`config.mk`:
```
export PLATFORM = asap7
export DESIGN_NAME = pipeline_ctrl
export DESIGN_NICKNAME = d
export VERILOG_FILES = /design/src/rtl/pipeline_ctrl.sv
export SDC_FILE = /design/constraint.sdc
export NUM_CORES = 1
export LEC_CHECK = 0
export BUFFER_PORTS_ARGS = -buffer_cell BUFx2_ASAP7_75t_R
export CORE_UTILIZATION = 57
export CORNER = WC
export DETAILED_ROUTE_END_ITERATION = 8
export PLACE_DENSITY = 0.86
export SLEW_MARGIN = 15
export SYNTH_ARGS = -nofsm -noshare
export SYNTH_HDL_FRONTEND = slang
export SYNTH_SLANG_ARGS = --single-unit
```
`constraint.sdc`:
```
# times in ps, capacitances in fF
create_clock -name clk -period 625 [get_ports clk]
set_clock_uncertainty 20 [all_clocks]
set_input_delay 62.5 -clock clk [delete_from_list [all_inputs] [get_ports clk]]
set_output_delay 62.5 -clock clk [all_outputs]
set_load 5 [all_outputs]
```
`src/rtl/pipeline_ctrl.sv`:
```
// -----------------------------------------------------------------------------
// pipeline_ctrl
//   Hazard / flush / freeze controller for a classic 5-stage in-order pipeline.
//   Turns the ID-stage load-use hazard, the EX-stage taken-branch signal and
//   the data-memory busy signal into register write enables and bubble
//   (flush) controls. It also keeps a sticky memory-timeout flag and two
//   saturating performance counters.
//
// Parameters
//   BR_PENALTY  flush cycles per taken branch (1..3)
//   TIMEOUT     consecutive mem_busy cycles before mem_timeout sets (1..255)
//   CNT_W       width of the performance counters
//
// Ports
//   clk              rising-edge clock
//   rst_n            synchronous active-low reset
//   hazard           load-use hazard from the ID-stage hazard detector
//   ex_branch_taken  EX-stage branch/jump resolved taken
//   mem_busy         data memory not ready; the whole pipeline freezes
//   pc_we            PC register write enable
//   ifid_we          IF/ID register write enable
//   ifid_flush       load a bubble into IF/ID
//   idex_flush       load a bubble into ID/EX
//   exmem_we         EX/MEM register write enable
//   memwb_we         MEM/WB register write enable
//   mem_timeout      sticky memory-timeout error flag
//   stall_cycles     cycles with pc_we=0 while out of reset (saturating)
//   flush_events     accepted taken branches (saturating)
//   ctrl_state       current state: RUN=0, REDIRECT=1, MEM_WAIT=2
// -----------------------------------------------------------------------------
module pipeline_ctrl #(
  parameter int BR_PENALTY = 2,
  parameter int TIMEOUT    = 255,
  parameter int CNT_W      = 32
) (
  input  logic             clk,
  input  logic             rst_n,
  input  logic             hazard,
  input  logic             ex_branch_taken,
  input  logic             mem_busy,
  output logic             pc_we,
  output logic             ifid_we,
  output logic             ifid_flush,
  output logic             idex_flush,
  output logic             exmem_we,
  output logic             memwb_we,
  output logic             mem_timeout,
  output logic [CNT_W-1:0] stall_cycles,
  output logic [CNT_W-1:0] flush_events,
  output logic [1:0]       ctrl_state
);

  typedef enum logic [1:0] {
    RUN      = 2'd0,
    REDIRECT = 2'd1,
    MEM_WAIT = 2'd2
  } state_t;

  state_t     state, state_next, eff_state;
  logic [1:0] rem, rem_next;       // redirect flush cycles still owed
  logic [7:0] wait_cnt;            // consecutive mem_busy cycles
  logic [8:0] wait_sum;            // wait_cnt including the current cycle
  logic       branch_accept;

  assign ctrl_state = state;
  assign wait_sum   = {1'b0, wait_cnt} + 9'd1;

  // MEM_WAIT has no output behaviour of its own once memory is ready: that
  // cycle acts as the state being resumed. State encoding 3 acts as RUN.
  always_comb begin
    case (state)
      RUN:      eff_state = RUN;
      REDIRECT: eff_state = REDIRECT;
      MEM_WAIT: eff_state = (rem != 2'd0) ? REDIRECT : RUN;
      default:  eff_state = RUN;
    endcase
  end

  always_comb begin
    // NOTE: every output of this block gets a default first, so no path can
    // leave a value unassigned and infer a latch.
    pc_we         = 1'b0;
    ifid_we       = 1'b0;
    exmem_we      = 1'b0;
    memwb_we      = 1'b0;
    ifid_flush    = 1'b1;
    idex_flush    = 1'b1;
    state_next    = RUN;
    rem_next      = rem;
    branch_accept = 1'b0;

    if (!rst_n) begin
      // Reset: hold everything and keep bubbles in the front stages.
    end else if (mem_busy) begin
      // Freeze: nothing moves, nothing is flushed, remainder is kept.
      ifid_flush = 1'b0;
      idex_flush = 1'b0;
      state_next = MEM_WAIT;
    end else begin
      exmem_we = 1'b1;
      memwb_we = 1'b1;
      if (eff_state == REDIRECT) begin
        // Wrong-path fetch still in flight: keep squashing IF/ID only.
        pc_we      = 1'b1;
        ifid_we    = 1'b1;
        idex_flush = 1'b0;
        rem_next   = (rem == 2'd0) ? 2'd0 : rem - 2'd1;
        state_next = (rem > 2'd1) ? REDIRECT : RUN;
      end else if (ex_branch_taken) begin
        // Branch outranks hazard: the hazarding instruction is squashed anyway.
        pc_we         = 1'b1;
        ifid_we       = 1'b1;
        branch_accept = 1'b1;
        if (BR_PENALTY > 1) begin
          state_next = REDIRECT;
          rem_next   = 2'(BR_PENALTY - 1);
        end
      end else if (hazard) begin
        // Load-use: hold PC and IF/ID, insert a bubble into ID/EX.
        ifid_flush = 1'b0;
      end else begin
        pc_we      = 1'b1;
        ifid_we    = 1'b1;
        ifid_flush = 1'b0;
        idex_flush = 1'b0;
      end
    end
  end

  always_ff @(posedge clk) begin
    // NOTE: sequential state uses non-blocking assignments so every register
    // samples pre-edge values regardless of statement order.
    if (!rst_n) begin
      state        <= RUN;
      rem          <= 2'd0;
      wait_cnt     <= 8'd0;
      mem_timeout  <= 1'b0;
      stall_cycles <= '0;
      flush_events <= '0;
    end else begin
      state <= state_next;
      rem   <= rem_next;

      if (mem_busy) begin
        if (wait_cnt != 8'hFF) wait_cnt <= wait_sum[7:0];
        if (wait_sum >= 9'(TIMEOUT)) mem_timeout <= 1'b1;
      end else begin
        wait_cnt <= 8'd0;
      end

      if (!pc_we && (stall_cycles != '1)) stall_cycles <= stall_cycles + 1'b1;
      if (branch_accept && (flush_events != '1)) flush_events <= flush_events + 1'b1;
    end
  end

endmodule

```
`asap7_excerpts/config.mk`:
```
# Some lines of asap7/config.mk
# A value set with ?= is a default, which the design's own settings replace.
export DONT_USE_CELLS          = *x1p*_ASAP7* *xp*_ASAP7*
export DONT_USE_CELLS          += SDF* ICG*
export IO_PLACER_H             ?= M4
export IO_PLACER_V             ?= M5
export MIN_ROUTING_LAYER       ?= M2
export MIN_CLK_ROUTING_LAYER   ?= M4
export MAX_ROUTING_LAYER       ?= M7
```
`asap7_excerpts/tech.lef`:
```
# Some lines of asap7/lef/asap7_tech_1x_201209.lef
LAYER M1
  TYPE ROUTING ;
  DIRECTION VERTICAL ;
  PITCH 0.036 ;
  WIDTH 0.018 ;
END M1
LAYER M2
  TYPE ROUTING ;
  DIRECTION HORIZONTAL ;
  WIDTH 0.018 ;
  PITCH 0.045 0.036 ;
END M2
LAYER M3
  TYPE ROUTING ;
  DIRECTION VERTICAL ;
  PITCH 0.036 ;
  WIDTH 0.018 ;
END M3
LAYER M4
  TYPE ROUTING ;
  DIRECTION HORIZONTAL ;
  PITCH 0.048 ;
  WIDTH 0.024 ;
END M4
LAYER M5
  TYPE ROUTING ;
  DIRECTION VERTICAL ;
  PITCH 0.048 ;
  WIDTH 0.024 ;
END M5
LAYER M6
  TYPE ROUTING ;
  DIRECTION HORIZONTAL ;
  PITCH 0.064 ;
  WIDTH 0.032 ;
END M6
LAYER M7
  TYPE ROUTING ;
  DIRECTION VERTICAL ;
  PITCH 0.064 ;
  WIDTH 0.032 ;
  TYPE ROUTING ;
  DIRECTION VERTICAL ;
END M7
# Some lines of asap7/lef/asap7sc7p5t_28_R_1x_220121a.lef
SITE asap7sc7p5t
  CLASS CORE ;
  SIZE 0.054 BY 0.270 ;
END asap7sc7p5t
```
`asap7_excerpts/setRC.tcl`:
```
# Some lines of asap7/setRC.tcl
# kohm/um and fF/um, for estimates until the routed wires are extracted.
set_layer_rc -layer M2 -resistance 4.62311E-02 -capacitance 1.84542E-01
set_layer_rc -layer M3 -resistance 3.63251E-02 -capacitance 1.53955E-01
set_layer_rc -layer M4 -resistance 2.03083E-02 -capacitance 1.89434E-01
set_layer_rc -layer M5 -resistance 1.93005E-02 -capacitance 1.71593E-01
set_layer_rc -layer M6 -resistance 1.18619E-02 -capacitance 1.76146E-01
set_layer_rc -layer M7 -resistance 1.25311E-02 -capacitance 1.47030E-01
set_wire_rc -signal -resistance 3.23151E-02 -capacitance 1.73323E-01
set_wire_rc -clock -resistance 5.13971E-02 -capacitance 1.44549E-01
```
`asap7_excerpts/cells.lib`:
```
/* An excerpt, not the whole library; the values are those that the flow read. It holds, for a
   selection of cell families, the type with the most instances after synthesis of the first run. It
   also covers part of the worst setup path after synthesis of the first run. Some of that path's
   arcs have their delay table, with only the index points near the path's slews and loads. Further
   tables are examples, with their first few index points only. Units and nominal conditions, the
   same in each file, are given once. Other cells, attributes and tables are omitted. */
/* asap7/lib/NLDM/asap7sc7p5t_AO_RVT_SS_nldm_211120.lib.gz */
library (asap7sc7p5t_AO_RVT_SS_nldm_211120) {
  delay_model : table_lookup;
  capacitive_load_unit (1,ff);
  leakage_power_unit : "1pW";
  time_unit : "1ps";
  voltage_unit : "1V";
  input_threshold_pct_fall : 50;
  input_threshold_pct_rise : 50;
  nom_temperature : 100;
  nom_voltage : 0.63;
  output_threshold_pct_fall : 50;
  output_threshold_pct_rise : 50;
  slew_lower_threshold_pct_fall : 10;
  slew_lower_threshold_pct_rise : 10;
  slew_upper_threshold_pct_fall : 90;
  slew_upper_threshold_pct_rise : 90;
  operating_conditions (PVT_0P63V_100C) {
    process : 1;
    temperature : 100;
    voltage : 0.63;
  }
  lu_table_template (delay_template_7x7_x1) {
    variable_1 : input_net_transition;
    variable_2 : total_output_net_capacitance;
  }
  cell (AOI21x1_ASAP7_75t_R) {
    area : 0.11664;
    pin (Y) {
      direction : output;
      function : "(!A1 * !B) + (!A2 * !B)";
      timing () {
        related_pin : "A2";
        timing_sense : negative_unate;
        timing_type : combinational;
        cell_rise (delay_template_7x7_x1) {
          index_1 ("10, 20, 40");
          index_2 ("0.36, 0.72");
          values ( \
            "13.9075, 16.2542", \
            "16.424, 18.8221", \
            "19.9613, 22.8421" \
          );
        }
      }
    }
    pin (A1) {
      direction : input;
      capacitance : 1.02945;
    }
    pin (A2) {
      direction : input;
      capacitance : 0.885352;
    }
    pin (B) {
      direction : input;
      capacitance : 1.06635;
    }
  }
}
/* asap7/lib/NLDM/asap7sc7p5t_INVBUF_RVT_SS_nldm_220122.lib.gz */
library (asap7sc7p5t_INVBUF_RVT_SS_nldm_211120) {
  cell (BUFx2_ASAP7_75t_R) {
    area : 0.0729;
    leakage_power () {
      value : 1885.9;
    }
    pin (Y) {
      direction : output;
      function : "A";
    }
    pin (A) {
      direction : input;
      capacitance : 0.5065;
    }
  }
  cell (INVx1_ASAP7_75t_R) {
    area : 0.04374;
    leakage_power () {
      value : 707.158;
    }
    pin (Y) {
      direction : output;
      function : "!A";
    }
    pin (A) {
      direction : input;
      capacitance : 0.578766;
    }
  }
}
/* asap7/lib/NLDM/asap7sc7p5t_SEQ_RVT_SS_nldm_220123.lib */
library (asap7sc7p5t_SEQ_RVT_SS_nldm_220123) {
  lu_table_template (delay_template_7x7) {
    variable_1 : input_net_transition;
    variable_2 : total_output_net_capacitance;
  }
  power_lut_template (passive_power_template_7x1) {
    variable_1 : input_transition_time;
  }
  cell (DFFHQNx1_ASAP7_75t_R) {
    area : 0.2916;
    leakage_power () {
      value : 3148.24;
    }
    pin (QN) {
      direction : output;
      function : "IQN";
      timing () {
        related_pin : "CLK";
        timing_sense : non_unate;
        timing_type : rising_edge;
        cell_fall (delay_template_7x7) {
          index_1 ("5, 10");
          index_2 ("0.72, 1.44, 2.88");
          values ( \
            "68.9433, 77.2515, 90.3294", \
            "70.7562, 79.0601, 92.1511" \
          );
        }
      }
    }
    pin (CLK) {
      direction : input;
      capacitance : 0.446638;
      internal_power () {
        when : "(!D * !QN)";
        fall_power (passive_power_template_7x1) {
          index_1 ("5, 10");
          values ( \
            "0.451302, 0.449199" \
          );
        }
      }
    }
    pin (D) {
      direction : input;
      capacitance : 0.524726;
    }
    ff (IQN,IQNN) {
      clocked_on : "CLK";
      next_state : "!D";
    }
  }
}
/* asap7/lib/NLDM/asap7sc7p5t_SIMPLE_RVT_SS_nldm_211120.lib.gz */
library (asap7sc7p5t_SIMPLE_RVT_SS_nldm_211120) {
  lu_table_template (delay_template_7x7_x1) {
    variable_1 : input_net_transition;
    variable_2 : total_output_net_capacitance;
  }
  cell (AND3x1_ASAP7_75t_R) {
    area : 0.08748;
    leakage_power () {
      value : 1507.8;
    }
    pin (Y) {
      direction : output;
      function : "(A * B * C)";
    }
    pin (A) {
      direction : input;
      capacitance : 0.548668;
    }
    pin (B) {
      direction : input;
      capacitance : 0.511133;
    }
    pin (C) {
      direction : input;
      capacitance : 0.510343;
    }
  }
  cell (OR2x2_ASAP7_75t_R) {
    area : 0.08748;
    pin (Y) {
      direction : output;
      function : "(A) + (B)";
      timing () {
        related_pin : "A";
        timing_sense : positive_unate;
        timing_type : combinational;
        cell_fall (delay_template_7x7_x1) {
          index_1 ("20, 40");
          index_2 ("1.44, 2.88");
          values ( \
            "39.4118, 44.6492", \
            "44.2834, 49.4875" \
          );
        }
      }
    }
    pin (A) {
      direction : input;
      capacitance : 0.473034;
    }
    pin (B) {
      direction : input;
      capacitance : 0.486821;
    }
  }
  cell (OR4x1_ASAP7_75t_R) {
    area : 0.10206;
    leakage_power () {
      value : 1032.95;
    }
    pin (Y) {
      direction : output;
      function : "(A) + (B) + (C) + (D)";
      timing () {
        related_pin : "D";
        timing_sense : positive_unate;
        timing_type : combinational;
        cell_fall (delay_template_7x7_x1) {
          index_1 ("40, 80");
          index_2 ("1.44, 2.88");
          values ( \
            "69.2171, 79.3043", \
            "74.7798, 84.9038" \
          );
        }
      }
    }
    pin (A) {
      direction : input;
      capacitance : 0.553988;
    }
    pin (B) {
      direction : input;
      capacitance : 0.50988;
    }
    pin (C) {
      direction : input;
      capacitance : 0.505853;
    }
    pin (D) {
      direction : input;
      capacitance : 0.524946;
    }
  }
  cell (OR5x1_ASAP7_75t_R) {
    area : 0.11664;
    pin (Y) {
      direction : output;
      function : "(A) + (B) + (C) + (D) + (E)";
      timing () {
        related_pin : "E";
        timing_sense : positive_unate;
        timing_type : combinational;
        cell_fall (delay_template_7x7_x1) {
          index_1 ("10, 20, 40");
          index_2 ("0.72, 1.44");
          values ( \
            "71.802, 78.8959", \
            "73.7134, 80.7947", \
            "76.7967, 83.8743" \
          );
        }
      }
    }
    pin (A) {
      direction : input;
      capacitance : 0.483058;
    }
    pin (B) {
      direction : input;
      capacitance : 0.434739;
    }
    pin (C) {
      direction : input;
      capacitance : 0.433194;
    }
    pin (D) {
      direction : input;
      capacitance : 0.434474;
    }
    pin (E) {
      direction : input;
      capacitance : 0.47167;
    }
  }
  cell (OR5x2_ASAP7_75t_R) {
    area : 0.13122;
    pin (Y) {
      direction : output;
      function : "(A) + (B) + (C) + (D) + (E)";
      timing () {
        related_pin : "C";
        timing_sense : positive_unate;
        timing_type : combinational;
        cell_fall (delay_template_7x7_x1) {
          index_1 ("40, 80, 160");
          index_2 ("1.44, 2.88, 5.76, 11.52");
          values ( \
            "89.5455, 97.707, 110.305, 130.095", \
            "96.1683, 104.304, 116.846, 136.595", \
            "107.225, 115.6, 128.51, 148.724" \
          );
        }
      }
      timing () {
        related_pin : "E";
        timing_sense : positive_unate;
        timing_type : combinational;
        cell_fall (delay_template_7x7_x1) {
          index_1 ("10, 20");
          index_2 ("1.44, 2.88");
          values ( \
            "87.8425, 95.9939", \
            "89.7898, 97.9336" \
          );
        }
      }
    }
    pin (A) {
      direction : input;
      capacitance : 0.482378;
    }
    pin (B) {
      direction : input;
      capacitance : 0.432073;
    }
    pin (C) {
      direction : input;
      capacitance : 0.430421;
    }
    pin (D) {
      direction : input;
      capacitance : 0.432765;
    }
    pin (E) {
      direction : input;
      capacitance : 0.470521;
    }
  }
}
```
# [Word-level counts from Yosys, hierarchy flattened]
# Cells that the tools add are included.
[totals] register_bits=77 out_inout_bits=73
[op_classes] n_lt_le_gt_ge=2 bitwise_logic=2 add_sub_neg=4 n_reduce_logical=10 muxes=28 n_eq_ne=6
[ops] cell="32-bit by 1-bit adder with 32-bit output, second input constant" n=2
[ops] cell="32-bit inequality test, second input constant" n=2
[ops] cell="1-bit 2-to-1 mux" n=23
[ops] cell="8-bit by 1-bit adder with 9-bit output, second input constant" n=1
[ops] cell="9-bit by 8-bit greater-or-equal comparator with 1-bit output, second input constant" n=1
[ops] cell="2-bit 2-to-1 mux" n=4
[ops] cell="8-bit inequality test, second input constant" n=1
[ops] cell="2-bit AND reduction" n=3
[ops] cell="2-bit by 1-bit equality test with 1-bit output, second input constant" n=2
[ops] cell="2-bit nonzero test" n=2
[ops] cell="2-bit equality test, second input constant" n=1
[ops] cell="2-bit by 1-bit > comparator with 1-bit output, second input constant" n=1
[ops] cell="1-bit logical AND" n=2
[ops] cell="2-bit zero test" n=1
[ops] cell="1-bit NOT" n=2
[ops] cell="1-bit one-hot mux with 2 select lines" n=1
[ops] cell="2-bit OR reduction" n=1
[ops] cell="2-bit by 1-bit subtractor with 2-bit output, second input constant" n=1
[ops] cell="1-bit zero test" n=1

# [Depth between registers and ports, before layout]
# Gate-level depths: netlist of the first run.
[logic_depth] depth_word=9 ltp_mapped=10 ltp_nobuf=6

# [Worst setup path before layout of the first run]
# Ideal clock, no wire load.
[synth_timing] kind="register to register" start="reg stall_cycles[2]" end="reg stall_cycles[31]" path_stages_with_launch=7 arrival_ps=502.4 setup_slack_ps=72.7 setup_ps=29.8 cell_sequence="DFFHQNx1 OR5x2 OR4x1 OR2x2 OR5x2 OR5x1 AOI21x1"
[synth_via] elab_chain_cells=2 word_cells_on_any_way=3 classes_between="add/sub (1); eq/ne (1); reduce/logical (1)"
[synth_rtl] element="from (decl)" line="48" text="output logic [CNT_W-1:0] stall_cycles,"
[synth_rtl] element="from (signal assigned)" line="151" text="if (!pc_we && (stall_cycles != '1)) stall_cycles <= stall_cycles + 1'b1;"
[synth_rtl] element="branches (longest 2 deep; another with 32-bit by 1-bit adder with 32-bit output)"
# Several ways; the timed one is not identified.
# A chain may end at the register's enable or synchronous reset.

# [Final worst setup path of the first run]
[layout_timing] start="reg stall_cycles[2]" end="reg stall_cycles[4]"
# Same word-level chain as after synthesis.

# [Use of the excerpt's cells after synthesis of the first run]
[synth_cells_by_type] cell_type="INVx1" n=78 total_area_um2=3.412
[synth_cells_by_type] cell_type="DFFHQNx1" n=77 total_area_um2=22.453
[synth_cells_by_type] cell_type="OR4x1" n=34 total_area_um2=3.470
[synth_cells_by_type] cell_type="BUFx2" n=32 total_area_um2=2.333
[synth_cells_by_type] cell_type="AND3x1" n=30 total_area_um2=2.624
[synth_cells_by_type] cell_type="OR2x2" n=13 total_area_um2=1.137
[synth_cells_by_type] cell_type="AOI21x1" n=10 total_area_um2=1.166
[synth_cells_by_type] cell_type="OR5x1" n=10 total_area_um2=1.166
[synth_cells_by_type] cell_type="OR5x2" n=5 total_area_um2=0.656
[synth_cells_by_type] cell_type="other types (21)" n=172 total_area_um2=18.429
[synth_cells_by_type] cell_type="total" n=461 total_area_um2=56.847

# [Slew, load and delay along the worst setup path after synthesis of the first run]
# Ideal clock, no wire load.
[synth_path_start] kind="register to register" launch_clock_arrival_ps=0.0
[synth_path_arcs] cell_type="DFFHQNx1" arc="CLK->QN" edges="rise->fall" input_transition_ps=0.0 output_load_fF=2.61 cell_delay_ps=86.1
[synth_path_arcs] cell_type="OR5x2" arc="C->Y" edges="fall->fall" input_transition_ps=52.2 output_load_fF=3.44 cell_delay_ps=102.2
[synth_path_arcs] cell_type="OR4x1" arc="D->Y" edges="fall->fall" input_transition_ps=44.3 output_load_fF=2.35 cell_delay_ps=76.2
[synth_path_arcs] cell_type="OR2x2" arc="A->Y" edges="fall->fall" input_transition_ps=39.7 output_load_fF=1.51 cell_delay_ps=44.4
[synth_path_arcs] cell_type="OR5x2" arc="E->Y" edges="fall->fall" input_transition_ps=18.2 output_load_fF=2.62 cell_delay_ps=96.1
[synth_path_arcs] cell_type="OR5x1" arc="E->Y" edges="fall->fall" input_transition_ps=39.8 output_load_fF=0.88 cell_delay_ps=78.4
[synth_path_arcs] cell_type="AOI21x1" arc="A2->Y" edges="fall->rise" input_transition_ps=28.3 output_load_fF=0.52 cell_delay_ps=19.1
[synth_capture] arrival_ps=502.5 required_time_ps=575.2 setup_slack_ps=72.7

==> impl_metrics.ini, run 1 <==
[placement]
hpwl_um = 783
portBuffers = 77
gp_congestion = 0.503

[die]
die_w_um = 12.0
fp.dieH_um = 12.0
core_region_area_sq_um = 96.6
num_rows = 36
initial_core_util_pct = 58.9
dieArea_sq_um = 144
ios = 78

[cts]
cts.repair.resized = 0
cts_tree = done
numCtsBuffers = 9
htree_levels = 3
root_buffer = BUFx2
clock_latency_ps = 97
clock_sinks = 77
cts_max_path_buffers = 2
clk_pin_slew_ps = 60

[worst_setup_path]
crit_type = reg -> reg
r2r_setup_slack_ps = 30
critPathLaunchType = flip-flop
crit_path_cell_trace = OR5x2, OR5x2, NOR3x1, BUFx2, OR2x2, OA211x2
cp-end-kind = flip-flop
cp_common_cell = OR5x2
cp_slowest_cell = DFFHQNx1
path_max_fanout = 14
worstPathArrival_ps = 650
cp_data_required_time_ps = 680
max_stage_delay_ps = 109

[synth]
syn_area_sq_um = 56.8
yosys_warnings = 1
synthesis.instances = 461
ys_seq_elements = 77
synth_ff_type = DFFHQNx1
synthSimpleGateAreaFrac_pct = 31.5
synth_compound_area_share_pct = 14.5
yosysSeqAreaShare_pct = 39.5
syn-num-nets = 466
async_flop_share_pct = 0
synth_area_leader_cell = DFFHQNx1
synth_area_leaders = DFFHQNx1 (39%), OR4x1 (6.1%), INVx1 (6.0%)
yosys.area_share.adder_pct = 0
synth_comb_area_leader = simple AND/OR/NAND/NOR gates
post_synth.cell_area_avg_sq_um = 0.123
post_synth_num_cell_types = 30
yosysTopAreaCellShare_pct = 39.5
synth_xor_area_share_pct = 3.39

[cells_and_area]
area_growth_pct = 12.0
nets = 524
diodes = 0
fillers = 509
drive_gt1_share_pct = 33.6
fin_util_pct = 65.9

[sta]
setup_viol = 0
slew_headroom_pct = 25.3
worst_slew_pin_slew_ps = 239
fin_tns_setup_ps = 0
hold_viol = 0
finalCriticalPeriod_ps = 595
rsz0062_at_grt = false
drv_slew = 0
min_period_over_period_pct = 95.1
max_freq_ghz = 1.68
timing.hold.ws_ps = 15.2

[power_and_ir_drop]
ir_drop_mv = 1.19
power_uw = 193
p_leak_nw = 860
power_density_nw_per_um2 = 3040

[detailed_routing]
drtPass1Iterations = 3
viasPerCell = 6.95
num_vias = 4145
ant_nets = 0
drt_iter0_drc = 118
finalWirelength_mm = 1.03
wl_per_cell_um = 1.73
drc = 0

[grt]
grt_pass1_vias = 3881
grt_pass1_wl_mm = 1.72
grtUsageTotal_pct = 8.88
grt-ovfl-total = 0
grt_max_degree = 65

[min_path]
hold_path.class = in -> reg

[job]
max_cap_viol_count = 0

[status]
status = finished, final reports clean
==> layout make-up <==
cell class / instances / area, sq um / area share (%)
clock buffers: 14 / 1.24 / 1.95
clock inverters: 2 / 0.175 / 0.275
inverters: 78 / 3.41 / 5.36
multi-input cells: 268 / 28.1 / 44.1
flip-flops and latches: 77 / 22.5 / 35.3
well taps: 72 / 2.10 / 3.30
repair buffers: 85 / 6.21 / 9.76
==> flip-flops by register name (all words and copies together) (netlist names) <==
name,cells
stall_cycles,32
mem_timeout,1
rem,2
flush_events,32
ctrl_state,2
wait_cnt,8
==> per-layer routing <==
metal  track usage (%)  routed length [um]  up-vias
M7                   0                   0        -
M6                   0                   0        0
M5                3.11                  40        0
M4                3.12                 101       51
M3                17.9                 510      259
M2                19.1                 379     2159
M1                   -                   -     1676
==> cells in the mapped netlist, types with 3 or more instances <==
cell      count
INVx1        78
DFFHQNx1     77
OR4x1        34
OR3x1        33
BUFx2        32
AND3x1       30
OAI21x1      29
NAND2x1      27
OA211x2      17
AND2x2       15
OR2x2        13
AOI21x1      10
OR5x1        10
XNOR2x2      10
NOR2x1        6
OA21x2        6
BUFx3         5
OR4x2         5
OR5x2         5
AOI211x1      4
AO21x1        3
==> timing repair <==
item / CTS / global route
hold buffers: 2 / 0
hold endpoints to repair: 5 / 0
setup buffers: 0 / 0
==> final timing paths <==
| check | from | endpoint | cells after the start |
|---|---|---|---|
| setup / recovery | stall_cycles[2] | stall_cycles[4] | 6 |
| hold / removal | mem_busy | rem[0] | 4 |
| setup reg to reg | stall_cycles[2] | stall_cycles[4] | 6 |
| hold reg to reg | flush_events[31] | flush_events[31] | 1 |
==> worst max-delay path: cells and delay by family (launching register included) <==
family                 cells  cell delay, ps
and+or+nand+nor            4             332
DFF                        1             109
buffers and inverters      1              65
AOI/OAI and AO/OA          1              44
==> kinds of logic (layout without fill, tap and decap cells) <==
logic type / Yosys count / in the layout
AND/OR/NAND/NOR: 186 / 186
flip-flops: 77 / 77
AO/OA/AOI/OAI: 70 / 70
buffers and inverters: 116 / 179
XOR/XNOR: 12 / 12
==> placed cells by master, fill, tap and decap left out <==
cell / count
NOR2x1: 6
NAND2x1: 27
AND3x1: 30
DFFHQNx1: 77
OR2x2: 13
OR5x2: 5
INVx1: 78
AOI21x1: 10
OR5x1: 10
NOR3x2: 1
NOR3x1: 2
INVx3: 1
OAI21x1: 29
BUFx3: 1
AND5x1: 1
XNOR2x2: 10
AND4x1: 2
BUFx4f: 2
AOI211x1: 4
BUFx10: 1
AO21x1: 3
OR4x1: 34
INVx5: 1
XOR2x2: 2
OA211x2: 17
OA21x2: 6
AND2x2: 15
AO32x1: 1
OR4x2: 5
NAND3x1: 1
OR3x2: 1
BUFx2: 95
OR3x1: 33
==> stage by stage <==
stage / setup slack, ps / instance area, sq um / std cells
6_report: 30.4 / 63.7 / 596
5_1_grt: 7.44 / 63.7 / 596
4_1_cts: 30.0 / 63.7 / 596
3_5_place_dp: 48.7 / 62.1 / 578
3_3_place_gp: 60.8 / 62.1 / 578
2_1_floorplan: 72.7 / 56.8 / 461
==> power breakdown <==
group          total, mW  internal (mW)  leakage, nW  switching [mW]
registers          0.116          0.115          195        0.000862
clock network     0.0634         0.0249         21.2          0.0385
logic             0.0140        0.00475          644         0.00862
(Power assumes the default switching activity.)
==> inputs of run 2 (changes only) <==
- PLACE_DENSITY: 0.86 -> 0.79
==> run 2 against run 1 <==
Compared with the run above:
- core utilization up 0.060 points
- largest cell class unchanged
- global-route usage down 0.14 points
- combinational power about the same
- critical path depth down 2
- sequential share of layout area about the same
- clock-buffer cell count up 1
- wire length down 0.39%
==> impl_metrics.ini, run 2 (same netlist as run 1, synthesis figures left out) <==
[status]
status = finished, final reports clean

[cells_and_area]
fillers = 547
reg_top3 = flush_events x32, stall_cycles x32, wait_cnt x8
design_area_sq_um = 63.7
final_common_cell = BUFx2
nets = 525
final_cell_mix = BUFx2 (97), INVx1 (78), DFFHQNx1 (77)
area_growth_pct = 12.1
diodes = 0
drive_gt1_share_pct = 33.6

[sta]
worst_slew_pin_slew_ps = 259
min_period_over_period_pct = 94.3
rsz0062_at_grt = false
finalCriticalPeriod_ps = 589
hold_viol = 0
drv_slew = 0
max_freq_ghz = 1.70
setup_viol = 0
slew_headroom_pct = 19.1
fin_tns_setup_ps = 0

[detailed_routing]
m2Wirelength_um = 381
route.m4.wl_um = 89
drtPass1Iterations = 4
drc = 0
wl_m3_um = 518
wl_per_cell_um = 1.72
num_vias = 4100
ant_nets = 0
finalWirelength_mm = 1.03
drt_iter0_drc = 105
viasPerCell = 6.88

[worst_setup_path]
crit_type = reg -> out
crit_family = compound AO/OA/AOI/OAI gates
cp_slowest_cell = AOI21x1
worstPathArrival_ps = 507
path_max_fanout = 22
cp-end-kind = output pin
critPathLaunchType = flip-flop
critPathBufInv = 1
crit_path_cell_trace = AND2x2, OR3x1, AOI21x1, BUFx2
max_stage_delay_ps = 114
cp_data_required_time_ps = 543

[power_and_ir_drop]
ir_drop_mv = 1.74
p_leak_nw = 862
power_uw = 194
power_density_nw_per_um2 = 3050

[die]
initial_core_util_pct = 58.9
ios = 78
num_rows = 36
fp.dieH_um = 12.0
dieArea_sq_um = 144
die_w_um = 12.0
core_region_area_sq_um = 96.6

[grt]
grt_pass1_vias = 3919
grt-ovfl-total = 0
grtUsageTotal_pct = 8.73
grt_max_degree = 65
grt_pass1_wl_mm = 1.71

[placement]
dpl_cell_area_sq_um = 62.2
gp_congestion = 0.531
portBuffers = 77
hpwl_um = 767

[cts]
cts_max_path_buffers = 2
root_buffer = BUFx2
clock_sinks = 77
clock_latency_ps = 97
cts_setup_buffers = 0
clk_pin_slew_ps = 53
cts_tree = done
numCtsBuffers = 9
htree_levels = 3

[min_path]
hold_path.class = in -> reg

[job]
max_cap_viol_count = 0
[run 2: cell types whose count changed in the layout (fill, tap and decap cells not counted), sizes merged]
cell | previous run | this run
BUF | 99 | 101
INV | 80 | 78
[run 2: power breakdown]
group	internal, mW	switching (mW)	leakage (nW)
logic	0.00482	0.00867	645
registers	0.115	0.000796	195
clock network	0.0276	0.0364	21.7
[run 2: final cells by class]
type	count	area (sq um)	area share (%)
clock buffer	15	1.40	2.20
inverter	78	3.41	5.35
multi-input combinational	268	28.1	44.1
sequential	77	22.5	35.2
tap	72	2.10	3.30
timing repair buffer	86	6.28	9.86
[run 2: layer usage]
layer  track usage (%)  part of all wire [%]
M2                18.4                    37
M3                18.1                    50
M4                3.31                   8.7
M5                2.72                   3.6
M6                   0                     0
M7                   0                     0
[run 2: final timing paths]
| path | from | end | slack, ps | cells after the start |
|---|---|---|---|---|
| setup / recovery | rem[1] | pc_we | 36 | 4 |
| hold / removal | ex_branch_taken | ctrl_state[0] | 16 | 4 |
| setup reg to reg | stall_cycles[4] | stall_cycles[3] | 42 | 6 |
| hold reg to reg | flush_events[31] | flush_events[31] | 62 | 1 |
[run 2: through the flow]
stage          hold WS (ps)  utilization [%]  setup slack [ps]  instances
2_1_floorplan          58.3                -              72.7        461
3_3_place_gp           61.2             64.4              63.1        579
3_5_place_dp           62.6             64.4              52.8        579
4_1_cts                15.1             66.0              34.7        596
5_1_grt                9.60             66.0              12.0        596
6_report               16.1             66.0              35.5        596
[run 2: repair_timing]
| item | in CTS | in global routing |
|---|---|---|
| hold buffers | 2 | 0 |
| hold endpoints to repair | 5 | 0 |
| resized for setup | 0 | 0 |
[run 2: worst reg2reg max path: cells and delay by family, from the launching register on]
family	cells	stage delay (ps)
AND/OR/NAND/NOR	5	396
flip-flops	1	103
XOR/XNOR	1	43
==> inputs of run 3 (changes only) <==
- CORE_UTILIZATION: 57 -> 55
- PLACE_DENSITY: 0.79 -> 0.77
==> run 3 against run 2 <==
Compared with the run above:
- critical path depth is 3 higher
- global-route usage is 0.20 points lower
- flip-flop and latch count stayed put
- first-iteration DRC count is 6.7% lower
- sequential share of layout area is 0.17 points lower
- sequential power hardly changed
- cell count is 1.0% higher
- wire length is 1.3% lower
- power is 0.60% lower
- die area is 3.0% higher
- core utilization is 2.5 points lower
- register-to-register slack worse by 6 ps
- largest power group unchanged
==> impl_metrics.ini, run 3 (same netlist as run 1, synthesis figures left out) <==
[die]
initial_core_util_pct = 56.4
num_rows = 37
core_region_area_sq_um = 101
ios = 78
fp.dieH_um = 12.2
dieArea_sq_um = 148
die_w_um = 12.2

[detailed_routing]
drt_iter0_drc = 98
route.m4.wl_um = 86
drtPass1Iterations = 4
wl_m3_um = 477
viasPerCell = 6.80
m2Wirelength_um = 407
finalWirelength_mm = 1.01
ant_nets = 0
wl_per_cell_um = 1.68
num_vias = 4092
drc = 0

[placement]
portBuffers = 77
pre_cts_slack_ps = 49.7
hpwl_um = 760
gp_congestion = 0.536

[sta]
timing.hold.ws_ps = 17.3
setup_viol = 0
slew_headroom_pct = 22.8
fin_tns_setup_ps = 0
min_period_over_period_pct = 94.3
drv_slew = 0
setup_ws_ps = 35.8
hold_viol = 0
finalCriticalPeriod_ps = 589
rsz0062_at_grt = false
worst_slew_pin_slew_ps = 247
max_freq_ghz = 1.70

[grt]
grt_pass1_vias = 3856
grt_max_degree = 65
grtUsageTotal_pct = 8.54
grt_pass1_wl_mm = 1.69
grt-ovfl-total = 0

[cells_and_area]
fillers = 565
final_cell_mix = BUFx2 (99), INVx1 (78), DFFHQNx1 (77)
final_common_cell = BUFx2
drive_gt1_share_pct = 34.1
reg_top3 = flush_events x32, stall_cycles x32, wait_cnt x8
diodes = 0
nets = 529
fin_util_pct = 63.5
area_growth_pct = 12.6
regArea_sq_um = 22.5
multi_input_area_sq_um = 28.1

[cts]
cts_tree = done
cts.repair.resized = 0
clock_sinks = 77
numCtsBuffers = 9
clock_latency_ps = 97
cts_setup_buffers = 0
clk_pin_slew_ps = 55
cts-hold-fix-buffers = 2
root_buffer = BUFx2
htree_levels = 3
cts_max_path_buffers = 2

[power_and_ir_drop]
combPwrFrac_pct = 7.4
power_density_nw_per_um2 = 3020
seqPwrFrac_pct = 60.1
clkPwrFrac_pct = 32.5
p_sw_uw = 47.6
switching_share_pct = 24.7
p_leak_nw = 867
p_int_uw = 145
power_uw = 193
ir_drop_mv = 1.41

[worst_setup_path]
critPathLaunchType = flip-flop
startpoint = stall_cycles[4]
crit_type = reg -> reg
cp_common_cell = OR5x2
cp_data_required_time_ps = 680
cp-end-kind = flip-flop
reg2reg_to = stall_cycles[8]
cp_slowest_cell = OR5x2
max_stage_delay_ps = 109
r2r_setup_slack_ps = 36
r2r.worst_path.cells = 7
crit-reg2reg-launch = stall_cycles[4]
path_max_fanout = 10
crit_path_cell_trace = OR5x2, OR5x2, NOR3x1, BUFx2, OR3x1, OAI21x1, AOI21x1
worstPathArrival_ps = 644

[min_path]
hold_path.class = in -> reg
holdCritStartpoint = mem_busy
hold_depth = 4
min_to = rem[0]

[job]
max_cap_viol_count = 0

[status]
status = finished, final reports clean
run 3: worst max-delay path by stage:
stage                             to  slack, ps  cells after the start
detailed placement   stall_cycles[8]         50                      7
finish               stall_cycles[8]         36                      7
floorplan           stall_cycles[31]         73                      6
CTS                            pc_we         37                      4
global route                   pc_we         14                      4
global placement     stall_cycles[8]         58                      7
run 3: stage by stage:
stage                     area, sq um  std cells
final                            64.0        602
after global routing             64.0        602
after CTS                        64.0        602
after detailed placement         62.5        585
after global placement           62.5        585
after floorplan                  56.8        461
run 3: routing by layer:
metal | vias up | share of wire, % | GRT usage, %
M4 | 59 | 8.5 | 2.61
M5 | 2 | 4.1 | 3.61
M6 | 0 | 0 | 0
M1 | 1685 | - | -
M3 | 213 | 47 | 16.4
M7 | - | 0 | 0
M2 | 2133 | 40 | 19.3
run 3: final cells by class:
cell class,instances,share of cell area [%]
clock buffers,12,1.78
clock inverters,3,0.342
inverters,78,5.33
multi-input cells,268,43.8
flip-flops and latches,77,35.1
well taps,74,3.37
repair buffers,90,10.3
run 3: worst max-delay path: cells and delay by family (launching register included):
family / cells / cell delay, ps
simple gates: 4 / 325
flops: 1 / 102
buf+inv: 1 / 66
compound gates: 2 / 52
run 3: power groups by stage:
stage / Sequential [mW] / Clock (mW) / Combinational (mW)
2_1_floorplan: 0.121 / 0 / 0.0115
3_3_place_gp: 0.121 / 0 / 0.0140
3_5_place_dp: 0.121 / 0 / 0.0141
4_1_cts: 0.116 / 0.0636 / 0.0143
5_1_grt: 0.116 / 0.0677 / 0.0149
6_report: 0.116 / 0.0628 / 0.0142
